===== config.mk =====
export PLATFORM = ihp-sg13g2
export DESIGN_NAME = forwarding_hazard_ctrl
export DESIGN_NICKNAME = d
export VERILOG_FILES = /design/src/rtl/cpu_pkg.sv /design/src/rtl/forward_select.sv /design/src/rtl/forwarding_hazard_ctrl.sv
export SDC_FILE = /design/constraint.sdc
export NUM_CORES = 1
export LEC_CHECK = 0
export ABC_AREA = 1
export BUFFER_PORTS_ARGS = -buffer_cell sg13g2_buf_2
export CAP_MARGIN = 20
export CORE_MARGIN = 20
export CORE_UTILIZATION = 25
export CTS_CLUSTER_DIAMETER = 30
export DETAILED_ROUTE_END_ITERATION = 8
export PLACE_DENSITY = 0.55
export REMOVE_ABC_BUFFERS = 1
export SLEW_MARGIN = 20
export SYNTH_ARGS = -nofsm -noshare
export SYNTH_HDL_FRONTEND = slang
export SYNTH_SLANG_ARGS = --single-unit

===== constraint.sdc =====
create_clock -name clk_i -period 1 [get_ports clk_i]
set_input_delay 0.1 -clock clk_i [delete_from_list [all_inputs] [get_ports clk_i]]
set_output_delay 0.1 -clock clk_i [all_outputs]
set_load 0.02 [all_outputs]

===== src/rtl/cpu_pkg.sv =====
// +--------------------------------------------------------------------+
// | cpu_pkg: shared forwarding encodings and mul/div state type.       |
// | Rev 1.0                                                            |
// +--------------------------------------------------------------------+
`default_nettype none

package cpu_pkg;

  localparam logic [1:0] FWD_IDEX  = 2'b00;
  localparam logic [1:0] FWD_EXMEM = 2'b10;
  localparam logic [1:0] FWD_MEMWB = 2'b01;

  localparam logic [4:0] REG_ZERO = 5'd0;

  typedef enum logic [0:0] {
    MD_IDLE = 1'b0,
    MD_BUSY = 1'b1
  } md_state_e;

endpackage

`default_nettype wire


===== src/rtl/forward_select.sv =====
// +--------------------------------------------------------------------+
// | forward_select: picks the ALU operand source for one source reg.   |
// | Rev 1.0                                                            |
// +--------------------------------------------------------------------+
`default_nettype none

module forward_select
  import cpu_pkg::*;
(
  input  logic [4:0] src_reg_i,
  input  logic [4:0] mem_rd_i,
  input  logic       mem_reg_write_i,
  input  logic [4:0] wb_rd_i,
  input  logic       wb_reg_write_i,
  output logic [1:0] sel_o
);

  logic w_mem_hit;
  logic w_wb_hit;

  assign w_mem_hit = mem_reg_write_i && (mem_rd_i != REG_ZERO) && (mem_rd_i == src_reg_i);
  assign w_wb_hit  = wb_reg_write_i  && (wb_rd_i  != REG_ZERO) && (wb_rd_i  == src_reg_i);

  // The younger EX/MEM value must win over the older MEM/WB one.
  always_comb begin
    sel_o = FWD_IDEX;
    if (w_mem_hit) begin
      sel_o = FWD_EXMEM;
    end else if (w_wb_hit) begin
      sel_o = FWD_MEMWB;
    end
  end

endmodule

`default_nettype wire


===== src/rtl/forwarding_hazard_ctrl.sv =====
// +--------------------------------------------------------------------+
// | forwarding_hazard_ctrl: operand forwarding, load-use and mul/div   |
// | stall control for a 5-stage pipeline.  Rev 1.0                     |
// +--------------------------------------------------------------------+
`default_nettype none

module forwarding_hazard_ctrl
  import cpu_pkg::*;
#(
  parameter int MULDIV_LAT = 4
) (
  input  logic       clk_i,
  input  logic       rst_i,
  input  logic [4:0] idRs_i,
  input  logic [4:0] idRt_i,
  input  logic       idValid_i,
  input  logic [4:0] exRs_i,
  input  logic [4:0] exRt_i,
  input  logic [4:0] exRd_i,
  input  logic       exRegWrite_i,
  input  logic       exMemRead_i,
  input  logic       exMulDiv_i,
  output logic [1:0] forwardA_o,
  output logic [1:0] forwardB_o,
  output logic       pcWrite_o,
  output logic       ifidWrite_o,
  output logic       idexWrite_o,
  output logic       idexFlush_o,
  output logic       busy_o
);

  localparam bit         MD_EN    = (MULDIV_LAT >= 2);
  localparam logic [3:0] CNT_INIT = (MULDIV_LAT >= 2) ? 4'(MULDIV_LAT - 2) : 4'd0;

  md_state_e  state_q, state_d;
  logic [3:0] cnt_q, cnt_d;
  logic [4:0] mem_rd_q, mem_rd_d, wb_rd_q, wb_rd_d;
  logic       mem_rw_q, mem_rw_d, wb_rw_q, wb_rw_d;

  logic       md_stall;
  logic       load_use;
  logic [1:0] sel_a, sel_b;

  // The final BUSY cycle (cnt==0) is the one in which the result completes, so it does not stall.
  assign md_stall = ((state_q == MD_IDLE) && exMulDiv_i && MD_EN) ||
                    ((state_q == MD_BUSY) && (cnt_q != 4'd0));

  assign load_use = exMemRead_i && exRegWrite_i && (exRd_i != REG_ZERO) && idValid_i &&
                    ((exRd_i == idRs_i) || (exRd_i == idRt_i));

  always_ff @(posedge clk_i) begin
    if (rst_i) begin
      state_q  <= MD_IDLE;
      cnt_q    <= 4'd0;
      mem_rd_q <= REG_ZERO;
      mem_rw_q <= 1'b0;
      wb_rd_q  <= REG_ZERO;
      wb_rw_q  <= 1'b0;
    end else begin
      state_q  <= state_d;
      cnt_q    <= cnt_d;
      mem_rd_q <= mem_rd_d;
      mem_rw_q <= mem_rw_d;
      wb_rd_q  <= wb_rd_d;
      wb_rw_q  <= wb_rw_d;
    end
  end

  always_comb begin
    state_d = state_q;
    cnt_d   = cnt_q;
    case (state_q)
      MD_IDLE: begin
        if (exMulDiv_i && MD_EN) begin
          state_d = MD_BUSY;
          cnt_d   = CNT_INIT;
        end
      end
      MD_BUSY: begin
        if (cnt_q != 4'd0) begin
          cnt_d = cnt_q - 4'd1;
        end else begin
          state_d = MD_IDLE;
        end
      end
      default: begin
        state_d = MD_IDLE;
        cnt_d   = 4'd0;
      end
    endcase
  end

  // A stalled EX stage must not appear to advance into MEM.
  always_comb begin
    mem_rd_d = md_stall ? REG_ZERO : exRd_i;
    mem_rw_d = md_stall ? 1'b0     : exRegWrite_i;
    wb_rd_d  = mem_rd_q;
    wb_rw_d  = mem_rw_q;
  end

  forward_select u_fwd_a (
    .src_reg_i       (exRs_i),
    .mem_rd_i        (mem_rd_q),
    .mem_reg_write_i (mem_rw_q),
    .wb_rd_i         (wb_rd_q),
    .wb_reg_write_i  (wb_rw_q),
    .sel_o           (sel_a)
  );

  forward_select u_fwd_b (
    .src_reg_i       (exRt_i),
    .mem_rd_i        (mem_rd_q),
    .mem_reg_write_i (mem_rw_q),
    .wb_rd_i         (wb_rd_q),
    .wb_reg_write_i  (wb_rw_q),
    .sel_o           (sel_b)
  );

  always_comb begin
    forwardA_o  = sel_a;
    forwardB_o  = sel_b;
    pcWrite_o   = 1'b1;
    ifidWrite_o = 1'b1;
    idexWrite_o = 1'b1;
    idexFlush_o = 1'b0;
    busy_o      = 1'b0;
    if (rst_i) begin
      forwardA_o = FWD_IDEX;
      forwardB_o = FWD_IDEX;
    end else if (md_stall) begin
      pcWrite_o   = 1'b0;
      ifidWrite_o = 1'b0;
      idexWrite_o = 1'b0;
      busy_o      = 1'b1;
    end else if (load_use) begin
      pcWrite_o   = 1'b0;
      ifidWrite_o = 1'b0;
      idexFlush_o = 1'b1;
    end
  end

endmodule

`default_nettype wire

* Yosys cells after proc, flatten, opt, wreduce, memory -nomap -nowiden
Cells that the tools add are included.
** Cells by class
- Reductions and logical operators :: 20
- $add $sub $neg :: 1
- Bitwise logic cells :: 1
- Equal/unequal tests :: 8
- Muxes and demuxes :: 22
** Operators by type and width (count)
- == test 5 bit :: 6
- nonzero test 5 bit :: 3
- two-way mux 1 bit :: 14
- logical AND 1 bit :: 12
- two-way mux 2 bit :: 4
- two-way mux 4 bit :: 2
- case mux 4 bit (2 select lines) :: 1
- nonzero test 4 bit :: 1
- subtractor 4 x 1 -> 4 bit, second input constant :: 1
- logical OR 1 bit :: 2
- != test 2 x 1 -> 1 bit, second input constant :: 1
- != test 2 bit, second input constant :: 1
- case mux 1 bit (2 select lines) :: 1
- AND reduction 2 bit :: 1
- OR reduction 2 bit :: 1
- NOT 1 bit :: 1
** Word-level totals
- Output and inout bits :: 9
- Input bits :: 31
- Register bits :: 17
- Word-level logic and storage cells :: 58

* Depth between registers and ports, before layout
- Depth after elaboration :: 7
- Depth in mapped cells :: 7
- Gate-level depth less buffers :: 7

* By module
A second synthesis with hierarchy kept.
** Second synthesis, totals
- Cell total of the unflattened synthesis :: 176
- Area total of the unflattened synthesis :: 2231.6 um^2
** Modules (own cells, without submodules)
- forwarding_hazard_ctrl :: instances 1, cells an instance 90, area each 1509.6 um^2, sequential area each 832.8 um^2
- forward_select :: instances 2, cells an instance 43, area each 361.0 um^2, sequential area each 0.0 um^2

* Worst setup path before layout
Ideal clock, no wire load.
- Path type :: register -> output
- From :: reg cnt_q[0]
- To :: out pcWrite_o
- Data arrival time :: 995 ps
- Stages on the path, launching flop included :: 7
- Required time :: 900 ps
- Path buffers :: 1
- Path slack :: -95 ps
- Cell sequence :: dfrbpq_1 -> nor3_2 -> a21oi_2 -> nor2b_2 -> nor2_2 -> a21oi_1 -> buf_1
** On the way
- Longest elaborated chain between the ends :: 5
** RTL lines
- start: declaration :: line forwarding_hazard_ctrl.sv:36 : logic [3:0] cnt_q, cnt_d;
- start signal: assignment :: line forwarding_hazard_ctrl.sv:61 : cnt_q <= cnt_d;
- nonzero test 4 bit :: line forwarding_hazard_ctrl.sv:46 : ((state_q == MD_BUSY) && (cnt_q != 4'd0));
- logical AND 1 bit :: line forwarding_hazard_ctrl.sv:46
- logical OR 1 bit :: line forwarding_hazard_ctrl.sv:45 : assign md_stall = ((state_q == MD_IDLE) && exMulDiv_i && MD_EN) ||
- two-way mux 1 bit (2 in series)
- end: declaration :: line forwarding_hazard_ctrl.sv:25 : output logic pcWrite_o,
Every way passes these cells.

* Final worst setup path
- From :: reg cnt_q[1]
- To :: out ifidWrite_o
** On the way
- Longest elaborated chain between the ends :: 5
** RTL lines
- nonzero test 4 bit :: line forwarding_hazard_ctrl.sv:46
- logical AND 1 bit :: line forwarding_hazard_ctrl.sv:46
- logical OR 1 bit :: line forwarding_hazard_ctrl.sv:45
- two-way mux 1 bit :: line forwarding_hazard_ctrl.sv:130 : end else if (md_stall) begin
- two-way mux 1 bit :: line forwarding_hazard_ctrl.sv:127 : if (rst_i) begin
- end: declaration :: line forwarding_hazard_ctrl.sv:26 : output logic ifidWrite_o,
Every way passes these cells.

==> reports/results.ini <==
[run_status]
status=finished with violations
violations=setup timing

[cts]
cts_buffer_depth=2
cts_sinks=17
numCtsBuffers=5
clock_latency_ns=0.19
clockRootBuffer=buf_4
clk_pin_slew_ns=0.04
cts_tree=built
h-tree-depth=2

[drt]
via_count=1020
vias_per_cell=4.77
drt-total-wl_um=4230
detail_route.wl_per_cell_um=19.8
drc=0
drt_iter0_drc=30
dr.pass1.iters=4
ant_nets=0

[final_layout]
num-fill-cells=474
antenna_cells=0
drive_gt1_share_pct=36.0
nets=244
stdcell_count=214
multi_input_area_um2=1160
area_growth_pct=43.2
final_area_um2=2860
seq_area_um2=847

[synthesis]
synth_common_cells=dfrbpq_1 (17), nor2b_1 (16), xor2_1 (15)
yosys-top-cells-area=dfrbpq_1 (42%), xor2_1 (11%), xnor2_1 (9.5%)
synth-main-ff-cell=dfrbpq_1
syn_inst=135
synth_top_area_share_pct=41.8
yosys_warnings=1
synth.most_common_cell=dfrbpq_1
synth_top_cell_by_area=dfrbpq_1
ys_ff_latch=17
synth_area_um2=1990
syn_area_per_cell_um2=14.8
yosysUniqueCellTypes=23
seq_area_frac_synth_pct=41.8

[timing]
worst_pin_slew_ns=0.126
final_hold_viol_count=0
fin_crit_sh_pct=105
clock_skew_ns=0.00288
setup_viol=7
rsz0062_at_grt=true
final.setup.worst_slack_ns=-0.0465
drv_fanout=0
fmax_mhz=956
whs_ns=0.0787
min_period_ns=1.05
slew_headroom_pct=95.0
maxSlewViolCount=0
tns_ns=-0.246

[floorplan]
die_area_um2=16700
n_tap_cell=0
start_util_pct=27.0
dieHeight_um=129
die_width_um=129
io_pins=40
core_area_um2=7380
rows=22

[worst_setup_path]
rrSetupSlack_ns=0.07
end_kind=output pin
crit_arrival_ns=0.95
r2r-start=cnt_q[1]$_SDFFE_PP0P_
rr_endpoint=mem_rw_q$_SDFF_PP0_
critPathRequiredTime_ns=0.90
rr_worst_depth=7
start_kind=register
crit_path_max_fanout=3
crit_type=reg2out

[worst_hold_path]
whs_endpoint=mem_rw_q$_SDFF_PP0_
hp-start=exRegWrite_i
hold_depth=2
hold_path.class=in2reg

[power_and_ir_drop]
leakagePower_nw=299
power.density_nw_per_um2=577
ir_drop_uv=4160

[global_route]
grt_pass1_wl_um=6620
antenna_found_initial=0
track_usage_pct=3.70
grt-ovfl-total=0
grt_max_degree=7
grt_pass1_vias=1127

[placement]
portBuffers=39
place.gp.congestion=0.576
dp.cells=192
hpwl_um=3330
placed_area_um2=2480

[job]
max-cap-violations=0

[worst max path at each step]
stage | from | cells after the start | endpoint
final | cnt_q[1]$_SDFFE_PP0P_ | 6 | ifidWrite_o
after global routing | mem_rd_q[4]$_SDFF_PP0_ | 6 | forwardB_o[0]
after detailed placement | cnt_q[1]$_SDFFE_PP0P_ | 6 | pcWrite_o
after CTS | mem_rd_q[4]$_SDFF_PP0_ | 6 | forwardA_o[0]
after floorplan | cnt_q[0]$_SDFFE_PP0P_ | 5 | ifidWrite_o
after global placement | cnt_q[1]$_SDFFE_PP0P_ | 6 | ifidWrite_o
[flip-flops by register name, summed over array words and instances (netlist names)]
name / cells
wb_rd_q: 5
state_q: 1
mem_rd_q: 5
cnt_q: 4
mem_rw_q: 1
wb_rw_q: 1
[timing repair]
| item | CTS | global route |
|---|---|---|
| hold buffers | 0 | 0 |
| pin swaps | 10 | 8 |
| gates cloned | 0 | 0 |
| resized for setup | 18 | 15 |
| setup endpoints to repair | 9 | 17 |
| setup buffers | 15 | 3 |
[report_power, final]
part           switching, W  internal, W  total, W
Combinational      0.000136     0.000164  0.000301
Clock              0.000165     0.000192  0.000358
Sequential        0.0000209     0.000969  0.000990
Total              0.000323      0.00133   0.00165
[critical path, cell delays in order, from the launching register on]
cell and delay, ns:
dfrbpq_2 0.19, nor3_2 0.12, a21oi_2 0.09, nor2b_2 0.08
nor2_2 0.05, a21oi_2 0.11, buf_8 0.11
[stage by stage]
step,total power [W],util [%],setup slack (ns)
global placement,0.00123,33.6,0.0723
CTS,0.00165,37.7,-0.0538
floorplan,0.00113,-,-0.0310
global route,0.00172,38.7,-0.116
finish,0.00165,38.7,-0.0465
detailed placement,0.00122,33.6,0.0390
[layer usage]
layer	track usage (%)	wire [um]
Metal5	0	0
Metal4	0	48
Metal3	6.90	2170
Metal2	7.99	2020
[cell usage in the layout (no fill, tap or decap), drive strengths merged]
master / synthesis / layout
a21oi: 8 / 8
and2: 1 / 1
buf: 2 / 62
dfrbpq: 17 / 17
inv: 10 / 13
nand2: 14 / 14
nand2b: 3 / 3
nand3: 5 / 5
nand3b: 1 / 1
nand4: 2 / 2
nor2: 15 / 15
nor2b: 17 / 17
nor3: 6 / 6
nor4: 1 / 1
o21ai: 4 / 4
tiehi: 1 / 17
xnor2: 13 / 13
xor2: 15 / 15
[final cells by class]
| cell class | instances | share of cell area (%) |
|---|---|---|
| Clock buffer | 5 | 2.54 |
| Multi-Input combinational cell | 105 | 40.5 |
| Tie cell | 17 | 4.32 |
| Timing Repair Buffer | 57 | 20.4 |
| Inverter | 10 | 2.03 |
| Sequential cell | 17 | 29.7 |
| Clock inverter | 3 | 0.572 |
[cell families after synthesis]
| logic type | Yosys count | share of synthesized area [%] |
|---|---|---|
| XOR/XNOR | 28 | 20.4 |
| buffers and inverters | 12 | 3.46 |
| AND/OR/NAND/NOR | 65 | 28.3 |
| AO/OA/AOI/OAI | 12 | 5.73 |
| flip-flops | 17 | 41.8 |
| other | 1 | 0.364 |
No activity file was read; power rests on OpenSTA's default activity.
